--- src/rtl/booth_pkg.sv ---
// booth_pkg: shared types and helpers for the parametrised Booth multiplier.
// Contents: FSM state enum, recode-operation enum, radix selection and a
// counter-width helper.
// Build option: BOOTH_RADIX4_EN selects radix-4 recoding (default radix-2).
package booth_pkg;

    typedef enum logic [2:0] {
        IDLE,
        LOAD_Q,
        ITER,
        CORR,
        OUT_HI,
        OUT_LO
    } state_e;

    typedef enum logic [2:0] {
        NOP,
        ADD_M,
        SUB_M,
        ADD_2M,
        SUB_2M
    } booth_op_e;

`ifdef BOOTH_RADIX4_EN
    localparam bit RADIX4_EN = 1'b1;
`else
    localparam bit RADIX4_EN = 1'b0;
`endif

    // Bits needed to count iterations 0..N-1, N = WIDTH or WIDTH/2.
    function automatic int cnt_width(input int width, input bit radix4);
        int n;
        int w;
        n = radix4 ? width / 2 : width;
        w = 1;
        while ((1 << w) < n) begin
            w = w + 1;
        end
        return w;
    endfunction

endpackage

--- src/rtl/booth_recoder.sv ---
// booth_recoder: combinational Booth digit recoder.
// Ports:
//   bits_i  in  3  {Q[1:0], Q_1}
//   op_o    out    recode operation (booth_op_e)
// Build option: BOOTH_RADIX4_EN selects radix-4 recoding; otherwise only
// Q[0] and Q_1 are examined.
module booth_recoder
    import booth_pkg::*;
(
    input  logic [2:0] bits_i,
    output booth_op_e  op_o
);

`ifdef BOOTH_RADIX4_EN
    always_comb begin
        op_o = NOP;
        case (bits_i)
            3'b001, 3'b010: op_o = ADD_M;
            3'b011:         op_o = ADD_2M;
            3'b100:         op_o = SUB_2M;
            3'b101, 3'b110: op_o = SUB_M;
            default:        op_o = NOP;
        endcase
    end
`else
    logic unused_q1;
    assign unused_q1 = bits_i[2];

    always_comb begin
        op_o = NOP;
        case (bits_i[1:0])
            2'b01:   op_o = ADD_M;
            2'b10:   op_o = SUB_M;
            default: op_o = NOP;
        endcase
    end
`endif

endmodule

--- src/rtl/booth_mul_param.sv ---
// booth_mul_param: sequential signed/unsigned Booth multiplier with a serial
// operand/product bus.
// Ports:
//   clk     in  1      rising-edge clock
//   rst_b   in  1      asynchronous active-low reset
//   bgn     in  1      start request, sampled only in IDLE
//   uns     in  1      1 = unsigned operands, sampled with bgn
//   inbus   in  WIDTH  M in the bgn cycle, Q in the following cycle
//   stop    out 1      marks the low product word
//   outbus  out WIDTH  high product word, then low product word, else 0
// Build option: BOOTH_RADIX4_EN selects radix-4 recoding (WIDTH/2 iterations,
// +-2M path); undefined gives radix-2 (WIDTH iterations, no 2M path).
//
// state  | meaning
// IDLE   | waiting for bgn; M and uns captured on bgn
// LOAD_Q | capture Q, clear A/Q_1/counter, latch Q MSB
// ITER   | one Booth step per cycle: add/sub then arithmetic shift
// CORR   | unsigned fix-up: add M to A when original Q MSB was set
// OUT_HI | outbus = A[WIDTH-1:0]
// OUT_LO | outbus = Q, stop = 1
module booth_mul_param
    import booth_pkg::*;
#(
    parameter int WIDTH = 64
) (
    input  logic             clk,
    input  logic             rst_b,
    input  logic             bgn,
    input  logic             uns,
    input  logic [WIDTH-1:0] inbus,
    output logic             stop,
    output logic [WIDTH-1:0] outbus
);

    localparam int EXT   = WIDTH + 2;
    localparam int N     = RADIX4_EN ? WIDTH / 2 : WIDTH;
    localparam int CNT_W = cnt_width(WIDTH, RADIX4_EN);
    localparam logic [CNT_W-1:0] CNT_LAST = CNT_W'(N - 1);

    state_e           state_q, state_d;
    logic [EXT-1:0]   m_q, m_d;
    logic [EXT-1:0]   a_q, a_d;
    logic [WIDTH-1:0] q_q, q_d;
    logic             q1_q, q1_d;
    logic             uns_q, uns_d;
    logic             qmsb_q, qmsb_d;
    logic [CNT_W-1:0] cnt_q, cnt_d;

    booth_op_e        op;
    logic [EXT-1:0]   addend;
    logic             sub;
    logic [EXT-1:0]   sum;

    booth_recoder u_recoder (
        .bits_i ({q_q[1:0], q1_q}),
        .op_o   (op)
    );

    // Single shared adder; subtraction is inverted operand plus carry-in.
    always_comb begin
        addend = '0;
        sub    = 1'b0;
        if (state_q == CORR) begin
            addend = (uns_q && qmsb_q) ? m_q : '0;
        end else begin
            case (op)
                ADD_M: addend = m_q;
                SUB_M: begin
                    addend = m_q;
                    sub    = 1'b1;
                end
`ifdef BOOTH_RADIX4_EN
                ADD_2M: addend = {m_q[EXT-2:0], 1'b0};
                SUB_2M: begin
                    addend = {m_q[EXT-2:0], 1'b0};
                    sub    = 1'b1;
                end
`endif
                default: addend = '0;
            endcase
        end
    end

    assign sum = a_q + (addend ^ {EXT{sub}}) + {{(EXT-1){1'b0}}, sub};

    always_comb begin
        state_d = state_q;
        m_d     = m_q;
        a_d     = a_q;
        q_d     = q_q;
        q1_d    = q1_q;
        uns_d   = uns_q;
        qmsb_d  = qmsb_q;
        cnt_d   = cnt_q;
        stop    = 1'b0;
        outbus  = '0;

        case (state_q)
            IDLE: begin
                if (bgn) begin
                    m_d     = uns ? {2'b00, inbus} : {{2{inbus[WIDTH-1]}}, inbus};
                    uns_d   = uns;
                    state_d = LOAD_Q;
                end
            end
            LOAD_Q: begin
                q_d     = inbus;
                qmsb_d  = inbus[WIDTH-1];
                a_d     = '0;
                q1_d    = 1'b0;
                cnt_d   = '0;
                state_d = ITER;
            end
            ITER: begin
`ifdef BOOTH_RADIX4_EN
                {a_d, q_d, q1_d} = {sum[EXT-1], sum[EXT-1], sum, q_q[WIDTH-1:1]};
`else
                {a_d, q_d, q1_d} = {sum[EXT-1], sum, q_q};
`endif
                if (cnt_q == CNT_LAST) begin
                    state_d = CORR;
                end else begin
                    cnt_d = cnt_q + 1'b1;
                end
            end
            CORR: begin
                a_d     = sum;
                state_d = OUT_HI;
            end
            OUT_HI: begin
                outbus  = a_q[WIDTH-1:0];
                state_d = OUT_LO;
            end
            OUT_LO: begin
                outbus  = q_q;
                stop    = 1'b1;
                state_d = IDLE;
            end
            default: state_d = IDLE;
        endcase
    end

    always_ff @(posedge clk or negedge rst_b) begin
        if (!rst_b) begin
            state_q <= IDLE;
            m_q     <= '0;
            a_q     <= '0;
            q_q     <= '0;
            q1_q    <= 1'b0;
            uns_q   <= 1'b0;
            qmsb_q  <= 1'b0;
            cnt_q   <= '0;
        end else begin
            state_q <= state_d;
            m_q     <= m_d;
            a_q     <= a_d;
            q_q     <= q_d;
            q1_q    <= q1_d;
            uns_q   <= uns_d;
            qmsb_q  <= qmsb_d;
            cnt_q   <= cnt_d;
        end
    end

endmodule

--- config.mk ---
export PLATFORM = ihp-sg13g2
export DESIGN_NAME = booth_mul_param
export DESIGN_NICKNAME = d
export VERILOG_FILES = /design/src/rtl/booth_pkg.sv /design/src/rtl/booth_recoder.sv /design/src/rtl/booth_mul_param.sv
export SDC_FILE = /design/constraint.sdc
export NUM_CORES = 1
export LEC_CHECK = 0
export BUFFER_PORTS_ARGS = -buffer_cell sg13g2_buf_2
export CAP_MARGIN = 20
export CORE_ASPECT_RATIO = 0.75
export CORE_MARGIN = 25
export CORE_UTILIZATION = 62
export CTS_BUF_LIST = sg13g2_buf_2
export DETAILED_ROUTE_END_ITERATION = 10
export HOLD_SLACK_MARGIN = 0.06
export PLACE_DENSITY = 0.81
export SLEW_MARGIN = 30
export SYNTH_ARGS = -nofsm -noshare
export SYNTH_HDL_FRONTEND = slang
export SYNTH_HIERARCHICAL = 1
export SYNTH_SLANG_ARGS = --single-unit
--- constraint.sdc ---
create_clock -name clk -period 5.6 [get_ports clk]
set_clock_uncertainty 0.1 [all_clocks]
set_input_delay 1.12 -clock clk [delete_from_list [all_inputs] [get_ports clk]]
set_output_delay 1.12 -clock clk [all_outputs]
set_load 0.1 [all_outputs]
Word-level counts from Yosys, hierarchy flattened:

Cells that the tools add are included.

* bits in latches: 0
* output and inout bits: 65
* register bits after elaboration: 208
* memory bits (writable): 0
* bits in read-only memories: 0
* memories kept: 0

* div/mod/pow operators: 0
* add/subtract/negate cells: 3
* equal/unequal tests: 13
* reductions and logical operators: 8
* bitwise logic cells: 1
* magnitude comparators: 0
* shift-type cells: 0
* muxes and demuxes: 17
* multipliers: 0

Operator list (number)
* $mux 66: 4
* $pmux 64 s2: 2
* $pmux 66 s3: 1
* $add 66x1->66: 1
* $add 66x66->66: 1
* $xor 66x66->66: 1
* $pmux 3 s5: 1
* $pmux 6 s2: 1
* $eq 3x2->1 const B: 3
* $add 6x1->6 const B: 1
* $eq 3x1->1 const B: 2
* $eq 3x3->1 const B: 2
* $eq 6x6->1 const B: 1
* $mux 3: 2
* $mux 6: 1
* $ne 2x2->1 const B: 3
* $reduce_and 2->1: 3
* $pmux 2 s2: 1
* $logic_not 3->1: 1
* $mux 1: 3
* $reduce_bool 3->1: 1
* $eq 2x1->1 const B: 1
* $eq 2x2->1 const B: 1
* $pmux 1 s2: 1
* 3 further kinds: 3

Logic depth before layout (Yosys ltp):

Gate-level depths: netlist of the first run.

* depth after elaboration: 10
* mapped depth: 25
* gate-level depth less buffers: 17

Modules after synthesis:

Netlist of the first run, hierarchy kept.

By module, submodules not included
* booth_mul_param: cells an instance 3164, instances 1, seq. area each 10140.7 sq um, area each 38917.7 sq um
* booth_recoder: cells an instance 4, instances 1, seq. area each 0.0 sq um, area each 32.7 sq um

Worst setup path before layout of the first run:

No wires, ideal clock.

* path kind: reg2out
* start: register state_q[0]
* end: output port outbus[54]
* required time: 4.380 ns
* cell stages (with the launch flop): 11
* path slack: 2.443 ns
* data arrival time: 1.937 ns
* path buffers: 5
* cells stage by stage: dfrbpq_1 -> buf_1 -> buf_1 -> inv_1 -> nor2_1 -> and2_1 -> buf_1 -> buf_1 -> buf_1 -> a22oi_1 -> inv_1

* cells in the longest elaborated chain, start to end: 2

Ends and longest elaborated chain
* start, declared: line booth_mul_param.sv:40 `state_e state_q, state_d;`
* start signal, assigned: line booth_mul_param.sv:154 `state_q <= state_d;`
* $eq 3x3->1: line booth_mul_param.sv:98 `case (state_q)`
* $pmux 64 s2 (*): line booth_mul_param.sv:98
* end, declared: line booth_mul_param.sv:32 `output logic [WIDTH-1:0] outbus`

Mark *: on every way between the ends. The rest lies on a longest branch, timed or not.

Final worst setup path of the first run:

* start: register q_q[0]
* end: register a_q[64]

* cells in the longest elaborated chain, start to end: 10

Ends and longest elaborated chain
* start, declared: line booth_mul_param.sv:43 `logic [WIDTH-1:0] q_q, q_d;`
* start signal, assigned: line booth_mul_param.sv:157 `q_q <= q_d;`
* $eq 2x2->1 / $eq 2x1->1 (equally long branches): line booth_recoder.sv:31 `case (bits_i[1:0])`
* $pmux 2 s2 (*): line booth_recoder.sv:31
* via op[1]: line booth_mul_param.sv:49 `booth_op_e op;`
* $eq 3x2->1 / $eq 3x1->1 (equally long branches): line booth_mul_param.sv:66 `case (op)`
* $reduce_or 2->1 (no line)
* $mux 66: line booth_mul_param.sv:66
* $mux 66: line booth_mul_param.sv:63 `if (state_q == CORR) begin`
* $xor 66x66->66: line booth_mul_param.sv:84 `assign sum = a_q + (addend ^ {EXT{sub}}) + {{(EXT-1){1'b0}}, sub};`
* $add 66x66->66: line booth_mul_param.sv:84
* $add 66x1->66 (*): line booth_mul_param.sv:84
* $pmux 66 s3 (*): line booth_mul_param.sv:98
* end signal, assigned: line booth_mul_param.sv:147 `a_q <= '0;`
* end signal, assigned: line booth_mul_param.sv:156 `a_q <= a_d;`
* end, declared: line booth_mul_param.sv:42 `logic [EXT-1:0] a_q, a_d;`

The timed path passes the listed nets; every way through them passes the cells marked *.
A chain may end at the register's enable or synchronous reset.

==> flow_metrics.tcl, run 1 <==
set metrics [dict create \
    outcome "complete, no violations" \
    maxCapViolations 0 \
    die_y_um 267 \
    yosys.area_share.simple_pct 24.4 \
    drt-initial-drc-count 2192 \
    synthTopCellsByArea "dfrbpq_1 (26%), o21ai_1 (8.8%), xnor2_1 (7.2%)" \
    overflow 0 \
    synth_comb_area_leader "simple AND/OR/NAND/NOR gates" \
    synth.most_common_cell "o21ai_1" \
    start_kind "flip-flop" \
    wl_per_cell_um 28.2 \
    finalWirelength_mm 95.2 \
    place_congestion 0.589 \
    hpwl_mm 75.6 \
    io_pins 133 \
    max-vdd-ir-drop_v 0.00450 \
    setup_viol 0 \
    cts_tree "built" \
    grt_usage_pct 13.1 \
    yosysTopAreaCellShare_pct 26.0 \
    synth_top_cell_by_area "dfrbpq_1" \
    drv_slew 0 \
    fp.coreArea_mm2 0.0623 \
    grt_max_degree 35 \
    antenna_left 0 \
    p_per_area_mw_per_mm2 148 \
    viasPerCell 7.04 \
    yosys_register_bits 207 \
    post-route-min-period_ps 4230 \
    placed_area_mm2 0.0394 \
    synthXorXnorAreaFrac_pct 8.79 \
    htree_levels 3 \
    max_stage_delay_ps 360 \
    yosys_warnings 4 \
    cts_buffers 62 \
    layout_setup_ws_ps 1370 \
    max_freq_mhz 236 \
    synth_cell_types 39 \
    area_delta_synth_final_pct 3.25 \
    fin_crit_sh_pct 75.6 \
    worstPathRequired_ps 5910 \
    route.detailed.drc 0 \
    ctsLongestPathBuffers 3 \
    hold_buffers 0 \
    cts.clk_slew.worst_paths_ps 70 \
    utilization_pct 64.6 \
    cts.sinks 207 \
    synth_common_cells "o21ai_1 (377), buf_1 (304), a21oi_1 (277), nor2_1 (241), nand2_1 (218)" \
    min_path_type "reg -> reg" \
    cp-end-kind "flip-flop" \
    arrival_ps 4540 \
    p_leak_uw 1.55 \
    slew_headroom_pct 78.5 \
    synth_compound_gate_area_share_pct 23.8 \
    cts_setup_buffers 0 \
    hold_viol_final 0 \
    synth_top_flop_cell "dfrbpq_1" \
    clk_latency_ps 550 \
    finalNetCount 3414 \
    via_count 23800 \
    ys_seq_area_share_pct 26.0 \
    synthesis.nets 3236 \
    num_rows 57 \
    grt_pass1_vias 22400 \
    post-place-ws_ps 1540 \
    die_area_mm2 0.0907 \
    cts_root_buffer "buf_2" \
    syn_area_per_cell_um2 12.3 \
    crit_path_cell_trace "nor2b_1, nor2b_1, and3_1, buf_1, buf_1, buf_1, nand2b_1, a21oi_2, a22oi_1, a221oi_1, a221oi_1, o21ai_1, nand3b_1, a22oi_1, o21ai_1, a22oi_1, mux2_1, o21ai_1, xor2_1, o21ai_1" \
    rsz0062_at_grt "false" \
    drv_fanout 0 \
    nWellTaps 0 \
    cp_max_fo 8 \
    first_pass_iters 7 \
    initial_utilization_pct 62.6 \
    cpMostUsedCell "o21ai_1" \
    worst_pin_slew_ps 539 \
    diodes 0 \
    synth.area.mux_share_pct 5.26 \
    layout-drive-gt1-share_pct 6.59 \
    syn_area_mm2 0.0390 \
    slowest_stage "a221oi_1" \
    postLayoutCellArea_mm2 0.0402 \
    synthCells 3168 \
    die_width_um 339 \
    cts_resized 0 \
    crit_type "reg -> reg" \
    tns_ps 0 \
    grt_pass1_wl_mm 148 \
    io_buffers 132 \
    antenna_found_initial 0 \
]
per-stage QoR:
stage                     total power (µW)  hold WS, ps  instances
after detailed placement              5220          179       3282
after global placement                5110          177       3282
after floorplan                       4670          168       3168
after CTS                             5880          198       3382
final                                 5960          196       3382
after global routing                  6280          209       3382
final timing paths:
| check | endpoint | startpoint | cells after the start | slack (ps) |
|---|---|---|---|---|
| setup / recovery | a_q[64]$_DFFE_PN0P_ | q_q[0]$_DFFE_PN0P_ | 20 | 1370 |
| hold / removal | a_q[56]$_DFFE_PN0P_ | a_q[56]$_DFFE_PN0P_ | 2 | 200 |
| setup reg to reg | a_q[64]$_DFFE_PN0P_ | q_q[0]$_DFFE_PN0P_ | 20 | 1370 |
| hold reg to reg | a_q[56]$_DFFE_PN0P_ | a_q[56]$_DFFE_PN0P_ | 2 | 200 |
| max in group asynchronous | a_q[34]$_DFFE_PN0P_ | rst_b | 6 | 3380 |
| min in group asynchronous | q_q[59]$_DFFE_PN0P_ | rst_b | 1 | 760 |
power breakdown:
group	switching, µW	internal [µW]	total, µW
combinational	1420	984	2410
clock	439	249	688
sequential	337	2530	2870
layout make-up:
type	count	area, µm²
Multi-Input combinational cell	2371	24200
Fill cell	3369	22000
Sequential cell	207	10100
Timing Repair Buffer	521	4030
Inverter	182	992
Clock buffer	65	590
Clock inverter	35	210
Tie cell	1	7.26
cells in the final DEF (no fill, tap or decap), types with 3 or more instances in the layout:
| cell | instances |
|---|---|
| nand4_1 | 53 |
| o21ai_1 | 377 |
| and3_1 | 24 |
| nand2b_1 | 75 |
| buf_2 | 199 |
| inv_1 | 207 |
| or2_1 | 42 |
| buf_1 | 386 |
| or3_1 | 21 |
| and2_1 | 124 |
| nor2b_1 | 45 |
| a21oi_2 | 3 |
| nand2_1 | 218 |
| nor2_1 | 241 |
| dfrbpq_1 | 207 |
| a221oi_1 | 63 |
| mux2_1 | 113 |
| xnor2_1 | 194 |
| nor3_1 | 64 |
| a21oi_1 | 277 |
| a21o_1 | 36 |
| nand3b_1 | 18 |
| nor4_1 | 13 |
| nand3_1 | 135 |
| a22oi_1 | 174 |
| xor2_1 | 42 |
| and4_1 | 7 |
| inv_2 | 9 |
cell families after synthesis:
group,Yosys count
flip-flops,207
other,1
XOR/XNOR,236
buffers and inverters,589
multiplexers,113
AND/OR/NAND/NOR,1090
AO/OA/AOI/OAI,932
layer usage:
layer	GRT usage, %	part of all wire [%]	wire, µm
Metal2	30.8	45	42800
Metal3	21.9	46	43700
Metal4	0.723	8.7	8300
Metal5	0.0224	0.41	387
state kept, by name (all words and copies together) (netlist names):
signal / count
cnt_q: 6
q1_q: 1
a_q: 66
m_q: 65
state_q: 3
q_q: 64
qmsb_q: 1
uns_q: 1
critical path: cells and delay by family, from the launching register on:
kind	cells	cell delay [ps]
AO/OA/AOI/OAI	10	1860
XOR/XNOR	1	150
buffers and inverters	3	640
flip-flops	1	230
multiplexers	1	160
AND/OR/NAND/NOR	5	990
No activity file was read; power rests on OpenSTA's default activity.
==> run 2: changes to the inputs <==
CORE_UTILIZATION = 58   (was 62)
PLACE_DENSITY = 0.8   (was 0.81)
clock period = 3.65 ns   (was 5.6 ns; I/O delays follow)
==> run 2 against run 1 <==
Net effect: flip-flop and latch count is the same; setup slack lost 1200 ps; power grew 54%; core utilization shrank 2.0 points; cell count grew 1.9%; first-iteration DRC count grew 20%; sequential power grew 53%; critical endpoint unchanged; routed wire length grew 2.8%; sequential share of layout area shrank 0.46 points; non-clock buffer count grew 70; maximum frequency grew 20%; clock-buffer cell count is the same.
==> flow_metrics.tcl, run 2 (synthesis gave the netlist of run 1 again) <==
set metrics [dict create \
    cts_root_buffer "buf_2" \
    postLayoutCellArea_mm2 0.0410 \
    mostFrequentLayoutCell "buf_1" \
    finalNetCount 3480 \
    num_rows 58 \
    p_clk_share_pct 11.1 \
    wl_per_cell_um 28.4 \
    fin_crit_sh_pct 96.5 \
    rr_startpoint "state_q[0]$_DFFE_PN0P_" \
    p_per_area_mw_per_mm2 224 \
    cp_max_fo 8 \
    first_pass_iters 6 \
    switching_power_uw 3390 \
    grt_usage_pct 12.8 \
    htree_levels 3 \
    fp.coreArea_mm2 0.0655 \
    cts.sinks 207 \
    tns_ps 0 \
    crit_type "reg -> reg" \
    die_y_um 274 \
    largest_register "a_q" \
    io_pins 133 \
    post-route-min-period_ps 3520 \
    nWellTaps 0 \
    setup.worst_path.start "state_q[0]$_DFFE_PN0P_" \
    initial_utilization_pct 59.5 \
    layout_setup_ws_ps 127 \
    cts.clk_slew.worst_paths_ps 60 \
    cp-end-kind "flip-flop" \
    p_int_uw 5800 \
    slew_headroom_pct 75.9 \
    hold_viol_final 0 \
    hold_start "a_q[16]$_DFFE_PN0P_" \
    antenna_found_initial 1 \
    cts_tree "built" \
    min_path_type "reg -> reg" \
    diodes 0 \
    drt-initial-drc-count 2635 \
    place_congestion 0.529 \
    max_freq_mhz 284 \
    antenna_left 0 \
    p_leak_uw 1.72 \
    maxCapViolations 0 \
    reg.largest.list "a_q (66), m_q (65), q_q (64)" \
    hpwl_mm 78.1 \
    hold_buffers 0 \
    grt_pass1_wl_mm 152 \
    drv_fanout 0 \
    cts_buffers 58 \
    utilization_pct 62.6 \
    power.share.switching_pct 36.9 \
    route.detailed.drc 0 \
    io_buffers 132 \
    placed_area_mm2 0.0400 \
    grt_max_degree 35 \
    die_area_mm2 0.0959 \
    worst_pin_slew_ps 605 \
    largest_reg_flops 66 \
    outcome "complete, no violations" \
    pwr-share-comb_pct 41.0 \
    overflow 0 \
    worstPathRequired_ps 3940 \
    via_count 24000 \
    viasPerCell 6.97 \
    max-vdd-ir-drop_v 0.00345 \
    arrival_ps 3820 \
    start_kind "flip-flop" \
    r2r_setup_slack_ps 130 \
    setup_viol 0 \
    area_delta_synth_final_pct 5.19 \
    seqPwrFrac_pct 47.9 \
    grt_pass1_vias 22800 \
    die_width_um 349 \
    layout-drive-gt1-share_pct 8.07 \
    layout_common_cells "buf_1 (410), o21ai_1 (377), a21oi_1 (277)" \
    post-place-ws_ps -39.5 \
    drv_slew 0 \
    finalWirelength_mm 97.9 \
    clk_latency_ps 550 \
    ctsLongestPathBuffers 3 \
]
-- run 2: layout make-up --
cell class,count,area [µm²]
Fill cell,3563,24500
Timing Repair Buffer,591,4800
Sequential cell,207,10100
Multi-Input combinational cell,2371,24300
Tie cell,1,7.26
Clock inverter,28,172
Clock buffer,65,590
Inverter,182,992
-- run 2: what timing repair did --
item	CTS	global route
gates resized for setup	0	17
setup buffers	1	14
setup endpoints to repair	2	23
pin swaps	1	16
-- run 2: routing by layer --
metal   global-route usage, %  vias to the layer above  routed length, µm
Metal1                      -                    11500                  -
Metal5                 0.0887                        -                480
Metal2                   29.6                    11000              44200
Metal3                   22.0                     1436              46000
Metal4                  0.337                       63               7160
-- run 2: final timing paths --
path / cells past startpoint / endpoint
max in group asynchronous: 5 / a_q[24]$_DFFE_PN0P_
max: 22 / a_q[64]$_DFFE_PN0P_
max reg2reg: 22 / a_q[64]$_DFFE_PN0P_
min in group asynchronous: 2 / q_q[8]$_DFFE_PN0P_
min reg2reg: 2 / a_q[16]$_DFFE_PN0P_
min: 2 / a_q[16]$_DFFE_PN0P_
-- run 2: stage by stage --
stage               hold WS, ps  std cells  total power [µW]
finish                      209       3445              9190
global route                194       3445              9700
floorplan                   168       3168              7170
CTS                         206       3431              9050
global placement            177       3337              7870
detailed placement          188       3337              8060
-- run 2: power groups by stage --
stage	Clock [µW]	Combinational (µW)	Sequential [µW]
5_1_grt	1120	4110	4460
3_3_place_gp	0	3460	4410
2_1_floorplan	0	3120	4050
3_5_place_dp	0	3630	4440
6_report	1020	3770	4400
4_1_cts	1010	3650	4390
-- run 2: worst max-delay path, cell delays in order, from the launching register on --
cell and delay [ps]:
dfrbpq_1 240, nand3b_1 140, buf_2 150, buf_1 180
and4_1 160, nor3_2 170, nand3_1 160, a22oi_1 200
a221oi_1 120, buf_2 120, a221oi_1 140, buf_2 140
o21ai_1 110, nand3b_1 140, buf_4 110, a22oi_1 70
buf_2 110, o21ai_1 90, a22oi_1 170, mux2_1 200
o21ai_1 110, xor2_1 180, o21ai_1 80
==> run 3: changes to the inputs <==
CELL_PAD_IN_SITES_DETAIL_PLACEMENT = 0   (was unset)
CELL_PAD_IN_SITES_GLOBAL_PLACEMENT = 1   (was unset)
CORE_UTILIZATION = 45   (was 58)
PLACE_DENSITY = unset   (was 0.8)
PLACE_DENSITY_LB_ADDON = 0.1   (was unset)
==> run 3 against run 2 <==
Net effect: worst hold slack worse by 8.3 ps; cell count increased by 5.2%; maximum frequency up 2.5%; power up 1.9%; sequential share of layout area is 0.89 points lower.
==> flow_metrics.tcl, run 3 (synthesis gave the netlist of run 1 again) <==
set metrics [dict create \
    outcome "complete, no violations" \
    cts_tree "built" \
    hold_buffers 0 \
    die_y_um 305 \
    cts.clk_slew.worst_paths_ps 60 \
    layout-drive-gt1-share_pct 9.30 \
    fin_crit_sh_pct 94.1 \
    min_path_type "reg -> reg" \
    cp_max_fo 8 \
    io_buffers 132 \
    hold_viol_final 0 \
    fp.coreArea_mm2 0.0858 \
    setup.worst_path.start "q_q[0]$_DFFE_PN0P_" \
    drv_fanout 0 \
    mostFrequentLayoutCell "buf_1" \
    grt_pass1_vias 23600 \
    max_freq_mhz 291 \
    cts_buffers 62 \
    wl_metal3_mm 51.5 \
    nWellTaps 0 \
    postLayoutCellArea_mm2 0.0425 \
    crit_type "reg -> reg" \
    worst_pin_slew_ps 740 \
    largest_reg_flops 66 \
    overflow 0 \
    drt-initial-drc-count 1367 \
    finalNetCount 3655 \
    slew_headroom_pct 70.5 \
    grt_max_degree 35 \
    worstPathRequired_ps 3980 \
    max-vdd-ir-drop_v 0.00443 \
    htree_levels 3 \
    place_congestion 0.515 \
    drv_slew 0 \
    finalWirelength_mm 104 \
    area_delta_synth_final_pct 9.12 \
    cts.sinks 207 \
    wl_per_cell_um 28.8 \
    via_count 23400 \
    initial_utilization_pct 45.4 \
    dp.cells 3500 \
    die_width_um 390 \
    grt_usage_pct 11.1 \
    p_per_area_mw_per_mm2 220 \
    hold_start "a_q[65]$_DFFE_PN0P_" \
    wl_metal2_mm 48.5 \
    p_leak_uw 2.84 \
    post-route-min-period_ps 3440 \
    largest_register "a_q" \
    grt_pass1_wl_mm 160 \
    placed_area_mm2 0.0414 \
    viasPerCell 6.45 \
    ctsLongestPathBuffers 3 \
    setup_viol 0 \
    whs_ps 200 \
    diodes 0 \
    num_rows 67 \
    route.detailed.drc 0 \
    first_pass_iters 5 \
    cts_root_buffer "buf_2" \
    rr_startpoint "q_q[0]$_DFFE_PN0P_" \
    hpwl_mm 84.2 \
    clk_latency_ps 570 \
    arrival_ps 3760 \
    reg.largest.list "a_q (66), m_q (65), q_q (64)" \
    io_pins 133 \
    wl_metal4_mm 4.33 \
    antenna_found_initial 1 \
    maxCapViolations 0 \
    stdcell_count 3623 \
    tns_ps 0 \
    start_kind "flip-flop" \
    cp-end-kind "flip-flop" \
    die_area_mm2 0.119 \
    layout_common_cells "buf_1 (525), o21ai_1 (377), a21oi_1 (277)" \
    antenna_left 0 \
]
-- run 3: cell count changes in the layout (fill, tap and decap cells not counted), sizes merged --
cell  before  now
inv      210  217
buf      656  827
-- run 3: per-stage QoR --
stage                     utilization [%]  setup slack [ps]  total power [µW]
final                                49.5               214              9370
after global routing                 49.5             -16.1              9980
after CTS                            49.2              15.7              9290
after detailed placement             48.3             -23.0              8250
after floorplan                         -               739              7170
after global placement               48.3              83.2              8180
-- run 3: layout make-up --
| class | count | area [µm²] |
|---|---|---|
| timing repair buffer | 762 | 6280 |
| clock buffer | 65 | 590 |
| clock inverter | 35 | 223 |
| inverter | 182 | 992 |
| sequential | 207 | 10100 |
| tie | 1 | 7.26 |
| multi-input combinational | 2371 | 24300 |
| fill | 5427 | 43300 |
-- run 3: worst paths after layout --
kind / end / slack, ps / cells after the start
max in group asynchronous: a_q[31]$_DFFE_PN0P_ / 2050 / 5
worst min-delay path: a_q[65]$_DFFE_PN0P_ / 200 / 2
min in group asynchronous: m_q[54]$_DFFE_PN0P_ / 450 / 1
worst max register to register: a_q[64]$_DFFE_PN0P_ / 210 / 25
worst min register to register: a_q[65]$_DFFE_PN0P_ / 200 / 2
worst max-delay path: a_q[64]$_DFFE_PN0P_ / 210 / 25
-- run 3: what timing repair did --
item                       in CTS  in global routing
pin swaps                       0                 22
setup endpoints to repair       3                 22
setup buffers                   0                 23
resized for setup               1                 24
-- run 3: report_power, final --
group	switching, µW	internal [µW]
combinational	2220	1660
sequential	532	3880
clock	688	385
-- run 3: critical path, stage by stage (launching register included) --
cell,delay (ps)
dfrbpq_1,190
buf_1,110
nor2b_2,90
xor2_1,150
buf_1,110
nand3_1,100
nand2_1,120
buf_2,170
buf_4,150
buf_2,140
buf_1,180
a21o_1,160
a22oi_1,80
nand2_1,100
nor2_1,60
a221oi_1,90
buf_2,130
and3_1,120
a22oi_1,60
buf_4,120
o21ai_1,130
a22oi_1,150
mux2_1,160
o21ai_1,120
xor2_1,160
o21ai_1,80
-- run 3: layer usage --
layer   up-vias  global-route usage, %  part of all wire [%]
Metal3      729                   20.1                    49
Metal1    11800                      -                     -
Metal4        7                  0.236                   4.1
Metal2    10800                   24.4                    46
Metal5        -                 0.0340                  0.10
